--- src/rtl/core_pkg.sv ---
// core_pkg: definitions shared across the RV32I core.
//   - datapath width, register count and register index type
//   - writeback-select encodings, used by both the writeback mux and the register file
package core_pkg;

    localparam int XLEN      = 32;
    localparam int NREGS     = 32;
    localparam int REG_IDX_W = 5;

    typedef logic [REG_IDX_W-1:0] reg_idx_t;

    localparam reg_idx_t REG_ZERO = 5'd0;

    typedef enum logic [1:0] {
        WB_MEM = 2'h0,
        WB_ALU = 2'h1,
        WB_PC4 = 2'h2
    } wb_sel_t;

endpackage

--- src/rtl/reg_file_wb_if.sv ---
// reg_file_wb_if: groups the read, writeback and scoreboard signals of the register file.
//   master  : decode/execute + writeback side (drives indices, write and load-issue strobes)
//   slave   : register file (returns read data, stall and the busy vector)
interface reg_file_wb_if;
    import core_pkg::*;

    reg_idx_t              io_rs1_addr;
    reg_idx_t              io_rs2_addr;
    logic [XLEN-1:0]       io_rs1_data;
    logic [XLEN-1:0]       io_rs2_data;
    logic                  io_wr_en;
    reg_idx_t              io_wr_addr;
    logic [XLEN-1:0]       io_wr_data;
    logic                  io_busy_set;
    reg_idx_t              io_busy_addr;
    logic                  io_flush;
    logic                  io_stall;
    logic [NREGS-1:0]      io_busy_vec;

    modport master (
        output io_rs1_addr, io_rs2_addr, io_wr_en, io_wr_addr, io_wr_data,
               io_busy_set, io_busy_addr, io_flush,
        input  io_rs1_data, io_rs2_data, io_stall, io_busy_vec
    );

    modport slave (
        input  io_rs1_addr, io_rs2_addr, io_wr_en, io_wr_addr, io_wr_data,
               io_busy_set, io_busy_addr, io_flush,
        output io_rs1_data, io_rs2_data, io_stall, io_busy_vec
    );

endinterface

--- src/rtl/reg_file_wb_scoreboard.sv ---
// reg_scoreboard: one pending-load bit per register plus the load-use stall compare.
//   Ports: clock/reset (sync, active-high); i_flush, i_busy_set/i_busy_addr (load issue),
//   i_wr_en/i_wr_addr (writeback), i_rs1_addr/i_rs2_addr (decode sources);
//   o_stall (source operand pending), o_busy_vec (bit 0 always 0).
// Optional macro REGFILE_BYPASS_EN: a register being written back this cycle is
// treated as not busy for the stall, releasing a load-use stall one cycle earlier.
module reg_scoreboard
    import core_pkg::*;
(
    input  logic             clock,
    input  logic             reset,
    input  logic             i_flush,
    input  logic             i_busy_set,
    input  reg_idx_t         i_busy_addr,
    input  logic             i_wr_en,
    input  reg_idx_t         i_wr_addr,
    input  reg_idx_t         i_rs1_addr,
    input  reg_idx_t         i_rs2_addr,
    output logic             o_stall,
    output logic [NREGS-1:0] o_busy_vec
);

    // x0 has no flop: it can never be pending.
    logic [NREGS-1:1] r_busy;
    logic [NREGS-1:0] w_busy_eff;

    always_ff @(posedge clock) begin
        if (reset) begin
            r_busy <= '0;
        end else if (i_flush) begin
            // flush discards every mark, including a load issued this same cycle
            r_busy <= '0;
        end else begin
            for (int i = 1; i < NREGS; i++) begin
                // a newly issued load wins over the older load's writeback clear
                if (i_busy_set && i_busy_addr == REG_IDX_W'(i))
                    r_busy[i] <= 1'b1;
                else if (i_wr_en && i_wr_addr == REG_IDX_W'(i))
                    r_busy[i] <= 1'b0;
            end
        end
    end

    assign o_busy_vec = {r_busy, 1'b0};

    always_comb begin
        w_busy_eff = {r_busy, 1'b0};
`ifdef REGFILE_BYPASS_EN
        if (i_wr_en)
            w_busy_eff[i_wr_addr] = 1'b0;
`endif
    end

    assign o_stall = (w_busy_eff[i_rs1_addr] && i_rs1_addr != REG_ZERO) ||
                     (w_busy_eff[i_rs2_addr] && i_rs2_addr != REG_ZERO);

endmodule

--- src/rtl/reg_file_wb.sv ---
// reg_file_wb: RV32I integer register file at the end of the writeback path.
//   Ports: clock, reset (sync, active-high); bus (reg_file_wb_if.slave) carrying two
//   combinational read ports, the writeback port, load-issue/flush scoreboard inputs,
//   and the stall / busy-vector outputs.
//   x0 reads as zero and ignores writes. A write is visible to reads the next cycle.
// Optional macro REGFILE_BYPASS_EN: a read of the index being written this cycle
// returns the incoming writeback word (write-through), and the stall releases with it.
module reg_file_wb
    import core_pkg::*;
(
    input  logic          clock,
    input  logic          reset,
    reg_file_wb_if.slave  bus
);

    logic [XLEN-1:0] r_mem [NREGS];
    logic            w_wr_hit;
    logic [XLEN-1:0] w_rs1_data;
    logic [XLEN-1:0] w_rs2_data;

    assign w_wr_hit = bus.io_wr_en && (bus.io_wr_addr != REG_ZERO);

    always_ff @(posedge clock) begin
        if (reset) begin
            for (int i = 0; i < NREGS; i++)
                r_mem[i] <= '0;
        end else if (w_wr_hit) begin
            r_mem[bus.io_wr_addr] <= bus.io_wr_data;
        end
    end

    always_comb begin
        w_rs1_data = r_mem[bus.io_rs1_addr];
`ifdef REGFILE_BYPASS_EN
        if (w_wr_hit && bus.io_wr_addr == bus.io_rs1_addr)
            w_rs1_data = bus.io_wr_data;
`endif
        if (bus.io_rs1_addr == REG_ZERO)
            w_rs1_data = '0;
    end

    always_comb begin
        w_rs2_data = r_mem[bus.io_rs2_addr];
`ifdef REGFILE_BYPASS_EN
        if (w_wr_hit && bus.io_wr_addr == bus.io_rs2_addr)
            w_rs2_data = bus.io_wr_data;
`endif
        if (bus.io_rs2_addr == REG_ZERO)
            w_rs2_data = '0;
    end

    assign bus.io_rs1_data = w_rs1_data;
    assign bus.io_rs2_data = w_rs2_data;

    reg_scoreboard u_sb (
        .clock       (clock),
        .reset       (reset),
        .i_flush     (bus.io_flush),
        .i_busy_set  (bus.io_busy_set),
        .i_busy_addr (bus.io_busy_addr),
        .i_wr_en     (bus.io_wr_en),
        .i_wr_addr   (bus.io_wr_addr),
        .i_rs1_addr  (bus.io_rs1_addr),
        .i_rs2_addr  (bus.io_rs2_addr),
        .o_stall     (bus.io_stall),
        .o_busy_vec  (bus.io_busy_vec)
    );

endmodule

--- src/flat_wrapper.sv ---
// flat-port wrapper written by rule: the top's interface ports become plain ports
module reg_file_wb_flat import core_pkg::*;
  (clock, reset, bus_io_rs1_addr, bus_io_rs2_addr, bus_io_wr_en, bus_io_wr_addr, bus_io_wr_data, bus_io_busy_set, bus_io_busy_addr, bus_io_flush, bus_io_rs1_data, bus_io_rs2_data, bus_io_stall, bus_io_busy_vec);
  reg_file_wb_if bus_i ();
  input  logic clock;
  input  logic reset;
  input wire logic [$bits(bus_i.io_rs1_addr)-1:0] bus_io_rs1_addr;
  input wire logic [$bits(bus_i.io_rs2_addr)-1:0] bus_io_rs2_addr;
  input wire logic [$bits(bus_i.io_wr_en)-1:0] bus_io_wr_en;
  input wire logic [$bits(bus_i.io_wr_addr)-1:0] bus_io_wr_addr;
  input wire logic [$bits(bus_i.io_wr_data)-1:0] bus_io_wr_data;
  input wire logic [$bits(bus_i.io_busy_set)-1:0] bus_io_busy_set;
  input wire logic [$bits(bus_i.io_busy_addr)-1:0] bus_io_busy_addr;
  input wire logic [$bits(bus_i.io_flush)-1:0] bus_io_flush;
  output wire logic [$bits(bus_i.io_rs1_data)-1:0] bus_io_rs1_data;
  output wire logic [$bits(bus_i.io_rs2_data)-1:0] bus_io_rs2_data;
  output wire logic [$bits(bus_i.io_stall)-1:0] bus_io_stall;
  output wire logic [$bits(bus_i.io_busy_vec)-1:0] bus_io_busy_vec;
  assign bus_i.io_rs1_addr = bus_io_rs1_addr;
  assign bus_i.io_rs2_addr = bus_io_rs2_addr;
  assign bus_i.io_wr_en = bus_io_wr_en;
  assign bus_i.io_wr_addr = bus_io_wr_addr;
  assign bus_i.io_wr_data = bus_io_wr_data;
  assign bus_i.io_busy_set = bus_io_busy_set;
  assign bus_i.io_busy_addr = bus_io_busy_addr;
  assign bus_i.io_flush = bus_io_flush;
  assign bus_io_rs1_data = bus_i.io_rs1_data;
  assign bus_io_rs2_data = bus_i.io_rs2_data;
  assign bus_io_stall = bus_i.io_stall;
  assign bus_io_busy_vec = bus_i.io_busy_vec;
  reg_file_wb u_core (.clock(clock), .reset(reset), .bus(bus_i));
endmodule
--- config.mk ---
export PLATFORM = asap7
export DESIGN_NAME = reg_file_wb_flat
export DESIGN_NICKNAME = d
export VERILOG_FILES = /design/src/rtl/core_pkg.sv /design/src/rtl/reg_file_wb_if.sv /design/src/rtl/reg_file_wb_scoreboard.sv /design/src/rtl/reg_file_wb.sv /design/src/flat_wrapper.sv
export SDC_FILE = /design/constraint.sdc
export NUM_CORES = 2
export LEC_CHECK = 0
export BUFFER_PORTS_ARGS = -buffer_cell BUFx3_ASAP7_75t_R
export CAP_MARGIN = 30
export CORE_ASPECT_RATIO = 0.5
export CORE_UTILIZATION = 55
export CORNER = TC
export DETAILED_ROUTE_END_ITERATION = 8
export MAX_ROUTING_LAYER = M5
export PLACE_DENSITY = 0.84
export SLEW_MARGIN = 20
export SYNTH_ARGS = -nofsm -noshare
export SYNTH_HDL_FRONTEND = slang
export SYNTH_HIERARCHICAL = 1
export SYNTH_MINIMUM_KEEP_SIZE = 0
export SYNTH_SLANG_ARGS = --single-unit
--- constraint.sdc ---
# times in ps, capacitances in fF
create_clock -name clock -period 390 [get_ports clock]
set_input_delay 39 -clock clock [delete_from_list [all_inputs] [get_ports clock]]
set_output_delay 39 -clock clock [all_outputs]
set_load 2 [all_outputs]
* Yosys cells after proc, flatten, opt, wreduce, memory -nomap -nowiden
Memories as Yosys holds them, arrays and structs flattened. Cells that the tools add are included.
Storage, ports and cells: register bits after elaboration 31, bits in writable memories 1024, bits of input ports 57, logic and storage cells 276, memories kept 1
Operators by class: order comparisons 2, equal/unequal tests 62, muxes and demuxes 76, reduce and logical (&&, ||, !) cells 104
Memories:
- u_core.r_mem | depth 32, width 32, read ports 2, clocked after Yosys merged registers in 0, write ports 32, line reg_file_wb.sv:16 | logic [XLEN-1:0] r_mem [NREGS];
Operator list (count):
- 5-bit == test, second input constant | 32
- 32-bit 2-to-1 mux | 3
- 5-bit by 4-bit == test with 1-bit output, second input constant | 16
- 1-bit 2-to-1 mux | 70
- 1-bit logical AND | 65
- 2-bit nonzero test | 31
- 5-bit by 3-bit == test with 1-bit output, second input constant | 8
- 32-bit OR reduction | 1
- 5-bit by 2-bit == test with 1-bit output, second input constant | 4
- 5-bit nonzero test | 3
- 5-bit by 6-bit < comparator with 1-bit output, second input constant | 2
- 1-bit binary-select mux with 5-bit select | 2
- 5-bit by 1-bit == test with 1-bit output, second input constant | 2
- 5-bit logical NOT | 2
- 5-bit 2-to-1 mux | 1
- 2-bit OR reduction | 1
- 1-bit logical OR | 1

* Logic depth before layout (Yosys ltp)
depth in word-level cells 7, depth in mapped cells 9, depth with buffers taken out 5

* By module
Netlist, hierarchy kept.
By module, submodules not included:
- reg_file_wb | instances 1, cells an instance 7248, area each 887.616 um^2, seq. area each 289.267 um^2
- reg_scoreboard | instances 1, cells an instance 308, area each 33.170 um^2, seq. area each 9.040 um^2

* Worst setup path after synthesis
Ideal clock, no wire load.
kind in2out, start input bus_io_rs2_addr[1], end output bus_io_rs2_data[26], data arrival time 245.1 ps, required time 351.0 ps, path slack 105.9 ps, stages 7, buffers on the path 4, cell sequence BUFx6f -> BUFx3 -> BUFx2 -> BUFx2 -> OA211x2 -> OR4x1 -> OA21x2
Between the ends: word-level cells in the longest chain between the ends 2, elaborated cells on any way between the ends 3, classes of those cells mux: 1; reduce/logical: 1; memory: 1
RTL lines:
- start, declared | line flat_wrapper.sv:8 | input wire logic [$bits(bus_i.io_rs2_addr)-1:0] bus_io_rs2_addr;
- memory read 32 x 32 bit / 5-bit logical NOT (equally long branches)
- 32-bit 2-to-1 mux (*) | line reg_file_wb.sv:48 | if (bus.io_rs2_addr == REG_ZERO)
- end, declared | line flat_wrapper.sv:16 | output wire logic [$bits(bus_i.io_rs2_data)-1:0] bus_io_rs2_data;
Every way passes the cells marked *; elsewhere a longest branch is shown, timed or not.

* Worst setup path in the final report
start input bus_io_rs1_addr[1], end output bus_io_rs1_data[9]
Between the ends: word-level cells in the longest chain between the ends 2, elaborated cells on any way between the ends 3, classes of those cells mux: 1; reduce/logical: 1; memory: 1
RTL lines:
- start, declared | line flat_wrapper.sv:7 | input wire logic [$bits(bus_i.io_rs1_addr)-1:0] bus_io_rs1_addr;
- memory read 32 x 32 bit / 5-bit logical NOT (equally long branches)
- 32-bit 2-to-1 mux (*) | line reg_file_wb.sv:38 | if (bus.io_rs1_addr == REG_ZERO)
- end, declared | line flat_wrapper.sv:15 | output wire logic [$bits(bus_i.io_rs1_data)-1:0] bus_io_rs1_data;
Marked as above.

==> impl_metrics.sql <==
INSERT INTO impl_metrics (metric_group, metric, value, unit) VALUES
('synth', 'synth.yosys.seq_area_share', '32.4', '%'),
('pwr', 'power.density', '7390', 'mW/mm^2'),
('min_path', 'timing.hold.worst.class', 'input port to register', ''),
('layout', 'multiInputGateArea', '522', 'sq um'),
('floorplanning', 'die_h', '30.9', 'microns'),
('outcome', 'outcome', 'finished with violations', ''),
('worst_setup_path', 'worst_setup_path_end_kind', 'output port', ''),
('timing', 'timing.final.max_slew_violations', '0', ''),
('layout', 'post_route_cells_drive_above_1_share', '39.5', '%'),
('synth', 'post_synth_fa_ha_maj_area_fraction', '0', '%'),
('grt', 'grt_usage', '22.2', '%'),
('timing', 'worst_slew_pin_slew', '274', 'ps'),
('clock_tree', 'tritoncts.num_buffers', '50', ''),
('synth', 'synth-xor-area-share', '0', '%'),
('layout', 'design_area', '959', 'sq um'),
('timing', 'fmax', '2.53', 'GHz'),
('synth', 'ys_async_sr_fraction', '0', '%'),
('place', 'port-buffer-count', '152', ''),
('clock_tree', 'cts_max_path_buffers', '3', ''),
('grt', 'first_global_vias', '63100', ''),
('pwr', 'leakage', '970', 'nW'),
('synth', 'synthDistinctLibCells', '37', ''),
('worst_setup_path', 'worst-setup-path-type', 'input port to output port', ''),
('floorplanning', 'floorplan.core_area', '0.00166', 'sq mm'),
('synth', 'synth-simple-area-share', '14.2', '%'),
('timing', 'slew_headroom', '14.3', '%'),
('floorplanning', 'horizontal_extent_of_the_die', '59.9', 'microns'),
('layout', 'ff_latch_area', '298', 'sq um'),
('synth', 'synth_compound_gate_area_share', '42.5', '%'),
('clock_tree', 'cts-htree-levels', '2', ''),
('synth', 'synth_fp_nets', '7613', ''),
('worst_setup_path', 'cp_data_arrival_time', '356', 'ps'),
('clock_tree', 'cts.sink_count', '1023', ''),
('worst_setup_path', 'worstPathMaxFanout', '22', ''),
('timing', 'finalHoldViolations', '0', ''),
('synth', 'synthesis.instances', '7556', ''),
('clock_tree', 'clock_pin_slew_on_the_worst_setup_and_hold_paths', '19', 'ps'),
('timing', 'finalCritPeriodShare', '101', '%'),
('drt', 'drt-vias-per-instance', '9.88', ''),
('synth', 'postSynthRegisterBits', '1023', ''),
('timing', 'final_period_minus_worst_setup_slack', '395', 'ps'),
('floorplanning', 'number_of_core_rows', '106', ''),
('synth', 'synth_warnings', '34', ''),
('grt', 'grt_overflow', '0', ''),
('drt', 'finalWirelength', '28.0', 'mm'),
('layout', 'finish.utilization', '57.9', '%'),
('timing', 'worst_clock_skew_on_the_final_layout', '0', 'ps'),
('timing', 'final_critical_path_setup_slack', '-5.32', 'ps'),
('worst_setup_path', 'critPathLaunchType', 'input port', ''),
('drt', 'drtAntennaViolNets', '0', ''),
('drt', 'post_drt_wl_per_cell', '3.65', 'microns'),
('synth', 'main_combinational_cell_family_by_area_after_synthesis', 'compound AO/OA/AOI/OAI gates', ''),
('flow_run', 'max_cap_violations', '0', ''),
('floorplanning', 'floorplan.initialDensity', '55.6', '%'),
('clock_tree', 'source_to_sink_clock_delay_at_the_later_pin_of_the_worst_skew_pair', '94', 'ps'),
('drt', 'drcViolationCount', '0', ''),
('layout', 'final_net_count', '7380', ''),
('drt', 'first_pass_iters', '5', ''),
('synth', 'syn_area_per_cell', '0.122', 'sq um'),
('drt', 'dr_total_vias', '76000', ''),
('layout', 'flow.area_growth_from_synthesis', '4.11', '%'),
('synth', 'synth_top_flop_cell', 'DFFHQNx1_ASAP7_75t_R', ''),
('layout', 'antenna_cells', '0', ''),
('worst_setup_path', 'required', '351', 'ps'),
('clock_tree', 'tritoncts_clock_tree', 'done', ''),
('outcome', 'failed_checks', 'setup timing', ''),
('timing', 'setup_viol', '4', ''),
('pwr', 'vdd.ir_drop.worst', '0.00519', 'V'),
('floorplanning', 'num_io_pins', '154', ''),
('timing', 'grt_setup_unrepaired', 'true', ''),
('floorplanning', 'fp.dieArea', '0.00185', 'sq mm'),
('place', 'dpl-instance-area', '916', 'sq um'),
('layout', 'fillCellCount', '7812', ''),
('pwr', 'power.total', '0.00709', 'W'),
('place', 'routabilityCongestion', '0.702', ''),
('clock_tree', 'root_buffer', 'BUFx16f_ASAP7_75t_R', ''),
('drt', 'drt-initial-drc-count', '2481', ''),
('timing', 'final.hold.worst_slack', '9.49', 'ps'),
('synth', 'synthesis.area', '921', 'sq um'),
('place', 'dp.final_hpwl', '17.9', 'mm'),
('place', 'pre_cts_ws', '-4.53', 'ps'),
('grt', 'grt_max_degree', '139', ''),
('grt', 'first_pass_grt_wire_length', '39.4', 'mm');
==> cell usage in the layout (no fill, tap or decap), types with 6 or more instances in the layout <==
master	netlist	routed
OA21x2_ASAP7_75t_R	1221	1221
DFFHQNx1_ASAP7_75t_R	1023	1023
NAND2x1_ASAP7_75t_R	814	814
OA211x2_ASAP7_75t_R	706	706
INVx1_ASAP7_75t_R	688	683
OAI21x1_ASAP7_75t_R	667	667
AO32x1_ASAP7_75t_R	383	383
BUFx3_ASAP7_75t_R	114	360
AO21x1_ASAP7_75t_R	277	277
OR3x1_ASAP7_75t_R	205	205
BUFx6f_ASAP7_75t_R	25	141
AND2x2_ASAP7_75t_R	133	133
NOR2x1_ASAP7_75t_R	127	127
AO221x1_ASAP7_75t_R	81	81
OR2x2_ASAP7_75t_R	73	73
BUFx24_ASAP7_75t_R	0	62
AND3x1_ASAP7_75t_R	59	58
AOI211x1_ASAP7_75t_R	54	54
BUFx2_ASAP7_75t_R	716	52
OR4x1_ASAP7_75t_R	44	44
BUFx10_ASAP7_75t_R	0	28
AOI22x1_ASAP7_75t_R	24	24
AO31x2_ASAP7_75t_R	24	24
OA33x2_ASAP7_75t_R	15	15
BUFx4f_ASAP7_75t_R	23	13
BUFx16f_ASAP7_75t_R	0	10
OA31x2_ASAP7_75t_R	8	8
INVx3_ASAP7_75t_R	0	7
BUFx12f_ASAP7_75t_R	5	7
OA222x2_ASAP7_75t_R	6	6
AO33x2_ASAP7_75t_R	6	6
AND4x1_ASAP7_75t_R	6	6
==> area by class of cell <==
type | instances | share of cell area [%]
clock buffer | 81 | 2.82
clock inverter | 12 | 0.170
inverter | 693 | 3.22
multi-input combinational | 4956 | 54.5
sequential | 1023 | 31.1
tap | 320 | 0.973
tie | 1 | 0.00456
timing repair buffer | 597 | 7.20
timing repair inverter | 1 | 0.0122
==> stage by stage <==
step	cells	setup TNS, ps
floorplan	7556	0
global placement	7486	-6.59
detailed placement	7486	-5.44
CTS	7635	-3.83
global route	7684	-13.2
finish	7684	-17.8
==> synth_stat cells (5+ instances only) <==
cell                  count  area share, %
AND2x2_ASAP7_75t_R      133            1.3
AND3x1_ASAP7_75t_R       59           0.56
AND4x1_ASAP7_75t_R        6          0.067
AO21x1_ASAP7_75t_R      277            2.6
AO221x1_ASAP7_75t_R      81            1.3
AO31x2_ASAP7_75t_R       24           0.61
AO32x1_ASAP7_75t_R      383            4.9
AO33x2_ASAP7_75t_R        6          0.095
AOI211x1_ASAP7_75t_R     54            1.0
AOI22x1_ASAP7_75t_R      24           0.38
BUFx12f_ASAP7_75t_R       5           0.14
BUFx2_ASAP7_75t_R       716            5.7
BUFx3_ASAP7_75t_R       114            1.1
BUFx4f_ASAP7_75t_R       23           0.29
BUFx6f_ASAP7_75t_R       25           0.40
DFFHQNx1_ASAP7_75t_R   1023             32
INVx1_ASAP7_75t_R       688            3.3
INVx2_ASAP7_75t_R         5          0.032
NAND2x1_ASAP7_75t_R     814            7.7
NOR2x1_ASAP7_75t_R      127            1.2
OA211x2_ASAP7_75t_R     706            8.9
OA21x2_ASAP7_75t_R     1221             14
OA222x2_ASAP7_75t_R       6           0.11
OA31x2_ASAP7_75t_R        8           0.19
OA33x2_ASAP7_75t_R       15           0.24
OAI21x1_ASAP7_75t_R     667            8.4
OR2x2_ASAP7_75t_R        73           0.69
OR3x1_ASAP7_75t_R       205            1.9
OR4x1_ASAP7_75t_R        44           0.49
==> routing by layer <==
layer	wire, microns	vias to the layer above	part of all wire (%)	global-route usage (%)
M4	6130	848	22	5.94
M1	-	26400	-	-
M3	13100	8537	47	34.6
M6	0	0	0	-
M7	0	-	0	-
M5	778	0	2.8	2.36
M2	8030	40200	29	40.2
==> sequential cells by signal, summed over array words and instances (netlist names) <==
name,flops
u_core/r_mem,992
u_core/u_sb/r_busy,31
==> critical path, stage by stage <==
cell and delay (ps):
BUFx5_ASAP7_75t_R 25, BUFx10_ASAP7_75t_R 33, NOR2x1_ASAP7_75t_R 32, BUFx6f_ASAP7_75t_R 31
AO32x1_ASAP7_75t_R 48, OR3x1_ASAP7_75t_R 30, OA211x2_ASAP7_75t_R 50, BUFx6f_ASAP7_75t_R 26
==> kinds of logic after synthesis <==
family | count (synthesis)
compound gates | 3482
buf+inv | 1576
flops | 1023
other cells | 1
simple gates | 1474
==> report_power, final <==
part,total (W),switching [W],internal (W)
clock,0.00271,0.00115,0.00155
sequential,0.00320,0.0000386,0.00316
combinational,0.00117,0.000680,0.000494
total,0.00709,0.00187,0.00521
==> what timing repair did <==
item,4_1_cts,5_1_grt
setup buffers,10,34
endpoints found under the hold margin,989,0
gates cloned,0,9
hold buffers,46,0
endpoints found under the setup margin,5,30
pin swaps,5,11
gates resized for setup,4,33
==> final timing paths <==
check                        from                    end  slack [ps]  cells past startpoint
max reg2reg  u_core/r_mem[27][10]   u_core/r_mem[27][10]         229                      4
min           bus_io_busy_addr[0]  u_core/u_sb/r_busy[2]           9                      5
min reg2reg   u_core/r_mem[3][26]    u_core/r_mem[3][26]          67                      2
max            bus_io_rs1_addr[1]     bus_io_rs1_data[9]          -5                      8
(Power assumes the default switching activity.)
